**config.mk**
```make
export PLATFORM = ihp-sg13g2
export DESIGN_NAME = actigrad
export DESIGN_NICKNAME = d
export VERILOG_FILES = /design/src/rtl/actigrad_pkg.sv /design/src/rtl/serial_mul.sv /design/src/rtl/actigrad.sv
export SDC_FILE = /design/constraint.sdc
export NUM_CORES = 1
export LEC_CHECK = 0
export BUFFER_PORTS_ARGS = -buffer_cell sg13g2_buf_2
export CAP_MARGIN = 20
export CORE_MARGIN = 25
export CORE_UTILIZATION = 52
export DETAILED_ROUTE_END_ITERATION = 7
export PLACE_DENSITY = 0.83
export REMOVE_ABC_BUFFERS = 1
export SLEW_MARGIN = 20
export SYNTH_ARGS = -nofsm -noshare
export SYNTH_HDL_FRONTEND = slang
export SYNTH_SLANG_ARGS = --single-unit
export TNS_END_PERCENT = 10
```
**constraint.sdc**
```tcl
create_clock -name clk -period 6.69 [get_ports clk]
set_input_delay 0.3345 -clock clk [delete_from_list [all_inputs] [get_ports clk]]
set_output_delay 0.3345 -clock clk [all_outputs]
set_load 0.01 [all_outputs]
```
**src/rtl/actigrad_pkg.sv**
```systemverilog
// Shared widths, constants and state encoding for the actigrad sigmoid-gradient block.
package actigrad_pkg;

    localparam int unsigned Y_W   = 16;
    localparam int unsigned E_W   = 24;
    localparam int unsigned P_W   = E_W + Y_W;
    localparam int unsigned ITER  = 16;
    localparam int unsigned CNT_W = $clog2(ITER);

    localparam logic [Y_W-1:0] ONE_Y = 16'h8000;

    typedef enum logic [1:0] {
        StIdle = 2'd0,
        StMul1 = 2'd1,
        StMul2 = 2'd2,
        StDone = 2'd3
    } state_t;

endpackage

```
**src/rtl/serial_mul.sv**
```systemverilog
// Radix-2 shift-add multiplier: signed 24-bit multiplicand by unsigned 16-bit multiplier,
// one multiplier bit per enabled cycle. The product output is the running sum including
// the current partial term, so on the done cycle it already holds the full 40-bit result.
module serial_mul
    import actigrad_pkg::*;
(
    input  logic             clk,
    input  logic             rst_n,
    input  logic             start,
    input  logic             en,
    input  logic [E_W-1:0]   mcand,
    input  logic [Y_W-1:0]   mplier,
    output logic             done,
    output logic [P_W-1:0]   product
);

    logic [P_W-1:0]   acc_q;
    logic [CNT_W-1:0] cnt_q;
    logic [P_W-1:0]   mcand_ext;
    logic [P_W-1:0]   partial;

    // Partial product for the current multiplier bit and the running sum.
    always_comb begin
        mcand_ext = {{(P_W-E_W){mcand[E_W-1]}}, mcand};
        partial   = mplier[cnt_q] ? (mcand_ext << cnt_q) : '0;
        product   = acc_q + partial;
        done      = en && (cnt_q == CNT_W'(ITER - 1));
    end

    // Accumulate while enabled; clear on start and after the last iteration so the
    // next multiply begins from zero without a separate setup cycle.
    always_ff @(posedge clk or negedge rst_n) begin
        if (!rst_n) begin
            acc_q <= '0;
            cnt_q <= '0;
        end else if (start || done) begin
            acc_q <= '0;
            cnt_q <= '0;
        end else if (en) begin
            acc_q <= product;
            cnt_q <= cnt_q + 1'b1;
        end
    end

endmodule

```
**src/rtl/actigrad.sv**
```systemverilog
// Sigmoid backprop gradient: grad = err * y * (1 - y), computed with two sequential
// 16-cycle multiplies on a single shared serial multiplier.
module actigrad
    import actigrad_pkg::*;
(
    input  logic           clk,
    input  logic           rst_n,
    input  logic           in_valid,
    output logic           in_ready,
    input  logic [Y_W-1:0] y_in,
    input  logic [E_W-1:0] err_in,
    output logic           out_valid,
    input  logic           out_ready,
    output logic [E_W-1:0] grad_out
);

    state_t         state_q, state_d;
    logic [Y_W-1:0] y_q;
    logic [E_W-1:0] err_q;
    logic [Y_W-1:0] d15_q;
    logic [E_W-1:0] grad_q;
    logic [Y_W-1:0] om;

    logic           mul_start;
    logic           mul_en;
    logic           mul_done;
    logic [E_W-1:0] mul_mcand;
    logic [Y_W-1:0] mul_mplier;
    logic [P_W-1:0] mul_product;
    logic           unused_product_bits;

    serial_mul u_serial_mul (
        .clk     (clk),
        .rst_n   (rst_n),
        .start   (mul_start),
        .en      (mul_en),
        .mcand   (mul_mcand),
        .mplier  (mul_mplier),
        .done    (mul_done),
        .product (mul_product)
    );

    // State register.
    always_ff @(posedge clk or negedge rst_n) begin
        if (!rst_n) begin
            state_q <= StIdle;
        end else begin
            state_q <= state_d;
        end
    end

    // Next-state logic: each multiply phase ends on the multiplier's last iteration.
    always_comb begin
        state_d = state_q;
        case (state_q)
            StIdle: if (in_valid) state_d = StMul1;
            StMul1: if (mul_done) state_d = StMul2;
            StMul2: if (mul_done) state_d = StDone;
            StDone: if (out_ready) state_d = StIdle;
            default: state_d = StIdle;
        endcase
    end

    // Handshakes and multiplier operand routing.
    always_comb begin
        om         = ONE_Y - y_q;
        in_ready   = (state_q == StIdle);
        out_valid  = (state_q == StDone);
        mul_start  = in_valid && (state_q == StIdle);
        mul_en     = (state_q == StMul1) || (state_q == StMul2);
        mul_mcand  = err_q;
        mul_mplier = d15_q;
        if (state_q == StMul1) begin
            mul_mcand  = {{(E_W-Y_W){1'b0}}, y_q};
            mul_mplier = om;
        end
    end

    // Operand capture, intermediate d15 and the final gradient register.
    always_ff @(posedge clk or negedge rst_n) begin
        if (!rst_n) begin
            y_q    <= '0;
            err_q  <= '0;
            d15_q  <= '0;
            grad_q <= '0;
        end else begin
            if (mul_start) begin
                // y >= 1.0 is clamped to exactly 1.0 so the derivative term is zero.
                y_q   <= y_in[Y_W-1] ? ONE_Y : y_in;
                err_q <= err_in;
            end
            if (mul_done && state_q == StMul1) begin
                d15_q <= mul_product[30:15];
            end
            if (mul_done && state_q == StMul2) begin
                grad_q <= mul_product[38:15];
            end
        end
    end

    assign grad_out = grad_q;

    // Bit 39 is pure sign extension and bits below 15 are truncated away.
    assign unused_product_bits = ^{mul_product[P_W-1], mul_product[14:0]};

endmodule

```
==> results of run 1 <==
[worst max-delay path, delay by kind of cell, from the launching register on]
| family | cells | cell delay (ns) |
|---|---|---|
| compound gates | 9 | 1.51 |
| buf+inv | 4 | 0.83 |
| flops | 1 | 0.23 |
| mux | 1 | 0.17 |
| simple gates | 8 | 1.66 |
[layout make-up]
class | count | area [um^2] | area share [%]
multi-input combinational | 995 | 11440 | 54.91
sequential | 125 | 6124 | 29.39
clock buffer | 49 | 1504 | 7.220
timing repair buffer | 181 | 1439 | 6.906
inverter | 57 | 310.3 | 1.489
clock inverter | 3 | 16.33 | 0.07838
[cells in the mapped netlist (41+ instances only)]
library cell	instances	area, um^2
mux2_1	118	2141
inv_1	57	310.3
buf_1	102	740.3
nor2_1	88	638.7
a21oi_1	69	626.0
xnor2_1	48	696.7
a22oi_1	41	444.8
dfrbpq_1	125	6124
nor3_1	41	372.0
nand2_1	114	827.4
nand3_1	53	480.8
o21ai_1	136	1234
[metrics by stage]
| step | area [um^2] | worst slack [ns] | hold WS (ns) |
|---|---|---|---|
| floorplan | 17870 | 1.658 | 0.2623 |
| global placement | 19310 | 2.550 | 0.2699 |
| detailed placement | 19310 | 2.331 | 0.2753 |
| CTS | 20830 | 2.307 | 0.09751 |
| global route | 20830 | 1.815 | 0.1029 |
| finish | 20830 | 2.157 | 0.1346 |
[worst max path at each step]
stage	start	to	slack (ns)	cells after the start
floorplan	state_q[0]	d15_q[12]	1.66	18
global placement	state_q[0]	u_serial_mul.acc_q[38]	2.55	22
detailed placement	state_q[0]	u_serial_mul.acc_q[38]	2.33	22
CTS	state_q[0]	u_serial_mul.acc_q[38]	2.31	22
global route	state_q[0]	u_serial_mul.acc_q[38]	1.81	22
finish	state_q[0]	u_serial_mul.acc_q[38]	2.16	22
[sequential cells by signal, summed over array words and instances (netlist names)]
signal and count:
u_serial_mul.cnt_q 4, u_serial_mul.acc_q 39, d15_q 16, y_q 16
err_q 24, grad_out 24, state_q 2
[power by group]
| part | internal (uW) | total (uW) | switching, uW |
|---|---|---|---|
| combinational | 1110 | 2610 | 1500 |
| clock | 709 | 993 | 283 |
| sequential | 1390 | 1590 | 202 |
[metal layers]
metal	share of wire [%]	GRT usage, %	wire [um]	up-vias
Metal5	0.018	0	7	-
Metal4	6.8	0.4865	2697	4
Metal3	45	14.73	18010	472
Metal2	48	21.77	19050	4550
Metal1	-	-	-	4939
[cell families (layout without fill, tap and decap cells)]
family	after synthesis	after routing	synth area share (%)
buffers and inverters	185	290	7.049
AOI/OAI and AO/OA	305	305	16.39
and+or+nand+nor	485	485	22.76
DFF	125	125	32.41
xor gates and xnor gates	60	60	4.610
muxes	145	145	16.78
==> results.yml, run 1 <==
outcome:
  status: "complete, but fails checks"
  violations: "max-fanout violations"
critical_path:
  cp_slowest_cell: "a221oi_1"
  worstPathArrival_ns: 4.75
  r2r_setup_slack_ns: 2.16
  setup.worst_path.class: "reg -> reg"
  cp.required_ns: 6.91
  start_kind: "flop"
  r2r-start: "state_q[0]"
  ff2ff_path_depth: 22
  crit_path_max_fanout: 8
  r2r-end: "u_serial_mul.acc_q[38]"
  critPathMaxStageDelay_ns: 0.37
  end_kind: "flop"
  crit_chain: "nor2b_1, buf_1, buf_1, buf_1, nand2_1, a221oi_1, a221oi_1, a221oi_1, nor2_1, buf_1, a21o_1, a221oi_1, nand4_1, nor3_1, o21ai_1, nand4_1, a21oi_2, o21ai_1, and4_1, nand2b_2, mux2_1, o21ai_1"
timing:
  drv_fanout: 1
  setup_violations: 0
  skew_ns: 0.009978
  fin_tns_setup_ns: 0
  max_clock_freq_ghz: 0.2206
  min_period_ns: 4.533
  finalCritPeriodShare_pct: 67.76
  tightest_slew_ns: 0.4928
  maxSlewViolCount: 0
  relSlewSlack_pct: 80.35
  hold_viol_final: 0
  rsz0062_at_grt: "false"
global_route:
  grtUsageTotal_pct: 9.057
  grt_pass1_vias: 9724
  grt_pass1_wl_um: 63160
  antenna_found_initial: 0
  gr-total-overflow: 0
  grt_max_degree: 17
clock_tree:
  ctsLongestPathBuffers: 3
  clk_latency_ns: 0.37
  cts-buffers-inserted: 49
  cts_sinks: 125
  cts_root_buf: "buf_8"
  cts_max_level: 5
  cts_setup_buffers: 0
  cts_tree: "built"
  cts_resized: 0
  clk_pin_slew_ns: 0.02
  hold_buffers: 0
worst_hold_path:
  hp-class: "in -> reg"
  hold_depth: 3
  hold_path_end: "y_q[3]"
  hp-start: "y_in[3]"
cells_and_area:
  fin_cells: 1410
  antenna_cells: 0
  drive_gt1_share_pct: 8.936
  final_cell_mix: "o21ai_1, dfrbpq_1, mux2_1, nand2_1, buf_1"
  fin_util_pct: 57.99
  n_fill_cell: 1885
  finalNetCount: 1453
  syn2layout_area_growth_pct: 10.26
  final_common_cell: "o21ai_1"
synthesis:
  yosys_warnings: 1
  synthDistinctLibCells: 35
  seq_area_frac_synth_pct: 32.41
  syn_area_mm2: 0.01890
  ys.flop_type: "dfrbpq_1"
  ys_ff_latch: 125
  syn_inst: 1305
  avgSynthCellArea_um2: 14.48
power:
  max-vdd-ir-drop_uv: 4242
  leakage_uw: 1.079
  total_power_uw: 5201
  power_density_mw_per_mm2: 249.6
route:
  postRouteAntennaNets: 0
  drt-total-wl_um: 39760
  avgViaCountPerCell: 7.067
  vias: 9965
  drt_first_iter_violations: 827
  wl_per_cell_um: 28.20
  drt_first_pass_iters: 5
  drc: 0
die:
  ioPinCount: 70
  die_area_mm2: 0.05790
  rows: 50
  die_h_um: 240.6
  die-width_um: 240.6
  nWellTaps: 0
  core_mm2: 0.03593
  start_util_pct: 52.60
place:
  dp.cells: 1358
  dp_hpwl_um: 31130
  routabilityCongestion: 0.5360
  port_buffers: 69
job:
  cap_violations: 0
Note: power is estimated with default switching activity, not from simulation.
==> run 2: changes to the inputs <==
==> constraint.sdc (replaced) <==
create_clock -name clk -period 4.5 [get_ports clk]
set_input_delay 0.225 -clock clk [delete_from_list [all_inputs] [get_ports clk]]
set_output_delay 0.225 -clock clk [all_outputs]
set_load 0.01 [all_outputs]
==> run 2 against run 1 <==
  * The flow still finishes with violations (max-fanout violations)
  * Largest power group unchanged
  * Total power grew 49%
  * Flip-flop and latch count unchanged
  * Core utilization increased by 0.071 points
==> results.yml, run 2 (synthesized netlist as in run 1, its figures left out) <==
outcome:
  status: "complete, but fails checks"
  violations: "max-fanout violations"
critical_path:
  cp_top_family: "simple AND/OR/NAND/NOR gates"
  path_buf_inv: 2
  cp_slowest_cell: "nor3_1"
  r2r-start: "state_q[0]"
  start_kind: "flop"
  cp.required_ns: 4.74
  critPathMostFrequentCell: "o21ai_1"
  r2r-end: "u_serial_mul.acc_q[38]"
  crit_path_max_fanout: 7
  ff2ff_path_depth: 20
  r2r_setup_slack_ns: 0.52
  setup.worst_path.class: "reg -> reg"
  worstPathArrival_ns: 4.22
  end_kind: "flop"
  critPathMaxStageDelay_ns: 0.30
  crit_chain: "nor2b_1, buf_1, buf_1, mux2_1, nand4_1, a221oi_1, a221oi_1, nor4_1, a21oi_1, o21ai_1, a21oi_1, nor3_1, o21ai_1, nand4_1, a21oi_2, o21ai_1, and4_1, nand2b_2, mux2_1, o21ai_1"
cells_and_area:
  antenna_cells: 0
  n_fill_cell: 1914
  drive_gt1_share_pct: 9.059
  largest_register_ffs: 39
  fin_cells: 1413
  syn2layout_area_growth_pct: 10.39
  stdcell_area_mm2: 0.02086
  finalNetCount: 1456
  largest_register: "u_serial_mul.acc_q"
  final_common_cell: "o21ai_1"
  final_cell_mix: "o21ai_1, dfrbpq_1, mux2_1, nand2_1, buf_1"
worst_hold_path:
  hp-start: "y_in[8]"
  hold_path_end: "y_q[8]"
  hp-class: "in -> reg"
  hold_depth: 3
power:
  combPwrFrac_pct: 50.4
  max-vdd-ir-drop_uv: 11480
  leakage_uw: 1.073
  clockPowerShare_pct: 19.1
  p_sw_share_pct: 38.42
  seq_power_share_pct: 30.5
  power.switching_uw: 2987
  power_density_mw_per_mm2: 372.7
  p_int_uw: 4786
timing:
  max_clock_freq_ghz: 0.2510
  rsz0062_at_grt: "false"
  setup_slack_ns: 0.5157
  skew_ns: 0.006128
  hold_viol_final: 0
  finalCritPeriodShare_pct: 88.54
  drv_fanout: 1
  maxSlewViolCount: 0
  setup_violations: 0
  relSlewSlack_pct: 74.46
  holdWs_ns: 0.03085
  tightest_slew_ns: 0.6404
  min_period_ns: 3.984
  fin_tns_setup_ns: 0
route:
  wl_metal2_um: 19780
  drt_first_iter_violations: 807
  drt_first_pass_iters: 5
  topRoutingLayerUsed: "Metal5"
  drt-total-wl_um: 40680
  wl_metal4_um: 2366
  wl_metal3_um: 18510
  vias: 10024
  wl_per_cell_um: 28.79
  drc: 0
  avgViaCountPerCell: 7.094
  postRouteAntennaNets: 0
place:
  dp.cells: 1361
  place_ws_ns: 0.5877
  dp_hpwl_um: 31650
  placed_area_mm2: 0.01934
  routabilityCongestion: 0.5305
  port_buffers: 69
global_route:
  gr-total-overflow: 0
  grtUsageTotal_pct: 9.252
  grt_pass1_vias: 9801
  grt_max_degree: 17
  antenna_found_initial: 0
  grt_pass1_wl_um: 64600
clock_tree:
  clk_latency_ns: 0.37
  hold_buffers: 0
  ctsLongestPathBuffers: 3
  cts_root_buf: "buf_8"
  cts_resized: 0
  clk_pin_slew_ns: 0.02
  cts-buffers-inserted: 49
  cts_setup_buffers: 0
  cts_sinks: 125
  cts_tree: "built"
  cts_max_level: 5
die:
  ioPinCount: 70
  nWellTaps: 0
  die_h_um: 240.6
  core_mm2: 0.03593
  die-width_um: 240.6
  die_area_mm2: 0.05790
  start_util_pct: 52.60
  rows: 50
job:
  cap_violations: 0
[run 2: worst register-to-register path, delay by kind of cell, from the launching register on]
kind | cells | stage delay, ns
compound gates | 9 | 1.23
simple gates | 7 | 1.49
buf+inv | 2 | 0.51
mux | 2 | 0.37
flops | 1 | 0.24
[run 2: cell type report]
| cell class | instances | area (um^2) | area share (%) |
|---|---|---|---|
| Sequential cell | 125 | 6124 | 29.36 |
| Clock inverter | 3 | 16.33 | 0.07829 |
| Timing Repair Buffer | 184 | 1464 | 7.020 |
| Inverter | 57 | 310.3 | 1.487 |
| Multi-Input combinational cell | 995 | 11440 | 54.85 |
| Clock buffer | 49 | 1504 | 7.211 |
[run 2: how the worst max path moves through the flow]
stage                             end  startpoint  depth (start not counted)  slack, ns
2_1_floorplan               d15_q[12]  state_q[0]                         18      -0.53
3_3_place_gp   u_serial_mul.acc_q[38]  state_q[0]                         20       0.71
3_5_place_dp   u_serial_mul.acc_q[38]  state_q[0]                         20       0.59
4_1_cts        u_serial_mul.acc_q[38]  state_q[0]                         20       0.58
5_1_grt                     d15_q[12]  state_q[0]                         20       0.15
6_report       u_serial_mul.acc_q[38]  state_q[0]                         20       0.52
[run 2: power by group through the flow]
stage | Combinational [uW] | Clock, uW | Sequential (uW)
floorplan | 2870 | 0 | 2360
detailed placement | 3810 | 0 | 2370
CTS | 3840 | 1490 | 2370
finish | 3920 | 1490 | 2370
global route | 4260 | 1550 | 2420
global placement | 3680 | 0 | 2350
[run 2: layer usage]
metal / global-route usage, % / up-vias
Metal1: - / 4944
Metal3: 14.96 / 435
Metal5: 0 / -
Metal2: 22.45 / 4640
Metal4: 0.4042 / 5
[run 2: stage by stage]
stage	power (uW)	util [%]
5_1_grt	8226	58.06
6_report	7775	58.06
3_3_place_gp	6032	53.83
3_5_place_dp	6181	53.83
2_1_floorplan	5227	-
4_1_cts	7701	58.06
==> run 3: changes to the inputs <==
--- a/config.mk
+++ b/config.mk
@@ -5,12 +5,13 @@
 export SDC_FILE = /design/constraint.sdc
 export NUM_CORES = 1
 export LEC_CHECK = 0
+export ABC_AREA = 1
 export BUFFER_PORTS_ARGS = -buffer_cell sg13g2_buf_2
 export CAP_MARGIN = 20
 export CORE_MARGIN = 25
 export CORE_UTILIZATION = 52
 export DETAILED_ROUTE_END_ITERATION = 7
-export PLACE_DENSITY = 0.83
+export PLACE_DENSITY = 0.84
 export REMOVE_ABC_BUFFERS = 1
 export SLEW_MARGIN = 20
 export SYNTH_ARGS = -nofsm -noshare
==> run 3 against run 2 <==
  * The run still ends with max-fanout violations unresolved
  * Die area is 15% lower
  * Worst setup slack worse by 0.13 ns
  * Critical path depth is 20 higher
  * First-iteration DRC count is 31% lower
  * Critical path type unchanged
  * Largest cell class unchanged
==> results.yml, run 3 <==
outcome:
  status: "complete, but fails checks"
  violations: "max-fanout violations"
die:
  core_mm2: 0.02834
  die_h_um: 221.3
  die_area_mm2: 0.04897
  start_util_pct: 53.84
  die-width_um: 221.3
  nWellTaps: 0
  ioPinCount: 70
  rows: 44
timing:
  drv_fanout: 1
  max_clock_freq_ghz: 0.2430
  maxSlewViolCount: 0
  setup_slack_ns: 0.3856
  skew_ns: 0.01704
  min_period_ns: 4.114
  fin_tns_setup_ns: 0
  relSlewSlack_pct: 77.97
  finalCritPeriodShare_pct: 91.43
  hold_viol_final: 0
  tightest_slew_ns: 0.5524
  rsz0062_at_grt: "false"
  holdWs_ns: 0.02665
  setup_violations: 0
place:
  place_ws_ns: 0.3940
  dp_hpwl_um: 24520
  port_buffers: 69
  routabilityCongestion: 0.5510
route:
  avgViaCountPerCell: 6.188
  drt_first_pass_iters: 4
  drt-total-wl_um: 31930
  wl_per_cell_um: 24.05
  drc: 0
  vias: 8217
  drt_first_iter_violations: 560
  postRouteAntennaNets: 0
clock_tree:
  cts-buffers-inserted: 49
  clk_latency_ns: 0.38
  cts_sinks: 125
  cts_max_level: 5
  clk_pin_slew_ns: 0.02
  cts_root_buf: "buf_8"
  cts_tree: "built"
  ctsLongestPathBuffers: 3
cells_and_area:
  drive_gt1_share_pct: 11.37
  antenna_cells: 0
  largest_register_ffs: 39
  syn2layout_area_growth_pct: 16.60
  finalNetCount: 1371
  largest_register: "u_serial_mul.acc_q"
  final_common_cell: "nand2_1"
  fin_util_pct: 62.78
  final_cell_mix: "nand2_1, nor2_1, o21ai_1, inv_1, dfrbpq_1"
critical_path:
  cp_slowest_cell: "o21ai_1"
  end_kind: "flop"
  critPathMaxStageDelay_ns: 0.21
  worstPathArrival_ns: 4.35
  crit_path_end: "d15_q[12]"
  crit_path_max_fanout: 8
  r2r-end: "d15_q[12]"
  r2r_setup_slack_ns: 0.39
  ff2ff_path_depth: 40
  r2r-start: "state_q[1]"
  cp.required_ns: 4.74
  critPathLaunch: "state_q[1]"
  setup.worst_path.class: "reg -> reg"
  start_kind: "flop"
  critPathMostFrequentCell: "nand2_2"
synthesis:
  avgSynthCellArea_um2: 13.14
  ys_top_cells_by_area: "dfrbpq_1, nand2_1, o21ai_1"
  syn_inst: 1161
  ys_ff_latch: 125
  yosys_warnings: 1
  netlist.area_leader.share_pct: 40.13
  synthSimpleGateAreaFrac_pct: 26.36
  synth_comb_area_leader: "simple AND/OR/NAND/NOR gates"
  synth_xor_xnor_area_share_pct: 3.044
  synthTopCellsByCount: "nand2_1, nor2_1, o21ai_1"
  synthDistinctLibCells: 28
  seq_area_frac_synth_pct: 40.13
  syn_area_mm2: 0.01526
  synth_compound_area_share_pct: 15.08
  synth_mux_area_share_pct: 8.086
  netlist.top_cell.by_area: "dfrbpq_1"
  synthMostInstantiatedCell: "nand2_1"
  ys.flop_type: "dfrbpq_1"
global_route:
  grt_pass1_vias: 7864
  grt_max_degree: 17
  grtUsageTotal_pct: 8.615
  antenna_found_initial: 0
  gr-total-overflow: 0
  grt_pass1_wl_um: 49720
job:
  cap_violations: 0
worst_hold_path:
  hp-class: "in -> reg"
==> run 3: changes by cell type after synthesis, moves of 39 or more <==
cell     before  now
a22oi_1      41    2
buf_1       102   42
mux2_1      118   68
nand2_1     114  230
inv_1        57  127
nor2_1       88  147
==> run 3: routing by layer <==
metal	track usage (%)	routed length, um	up-vias
Metal4	0.09056	1452	4
Metal5	0	11	-
Metal1	-	-	4185
Metal2	21.84	16880	3745
Metal3	13.44	13590	283
==> run 3: final cells by class <==
type / instances / area [um^2]
clock buffer: 49 / 1504
clock inverter: 3 / 16.33
fill: 1473 / 10550
inverter: 128 / 702.2
multi-input combinational: 857 / 8025
sequential: 125 / 6124
timing repair buffer: 166 / 1421
==> run 3: timing repair <==
item / 4_1_cts / 5_1_grt
setup buffers: 0 / 2
hold buffers: 1 / 9
gates resized for setup: 0 / 1
endpoints found under the setup margin: 0 / 22
endpoints found under the hold margin: 1 / 9
==> run 3: worst min-delay path by stage <==
stage	startpoint	endpoint	cells past startpoint	slack (ns)
2_1_floorplan	u_serial_mul.acc_q[0]	u_serial_mul.acc_q[0]	2	0.27
3_3_place_gp	u_serial_mul.acc_q[0]	u_serial_mul.acc_q[0]	2	0.28
3_5_place_dp	u_serial_mul.acc_q[0]	u_serial_mul.acc_q[0]	2	0.29
4_1_cts	y_in[13]	y_q[13]	3	0.004
5_1_grt	err_in[22]	err_q[22]	2	0.0006
6_report	y_in[3]	y_q[3]	3	0.03
==> run 3: worst max-delay path, delay by kind of cell (launching register included) <==
family / cells / cell delay [ns]
flip-flops: 1 / 0.20
AND/OR/NAND/NOR: 31 / 2.62
buffers and inverters: 4 / 0.52
XOR/XNOR: 1 / 0.15
AO/OA/AOI/OAI: 4 / 0.47
==> run 3: cells by family (layout without fill, tap and decap cells) <==
group,Yosys count,count (layout)
compound gates,248,248
xor+xnor,32,32
buf+inv,179,346
flops,125,125
mux,68,68
simple gates,509,509
==> run 3: stage by stage <==
stage / instance area [um^2] / cells
floorplan: 14850 / 1110
global placement: 16090 / 1264
detailed placement: 16090 / 1264
CTS: 17630 / 1317
global route: 17790 / 1328
finish: 17790 / 1328
Power of run 3 is not shown: default switching activity piles up to over one toggle a cycle in this logic, so the estimate is an artifact.
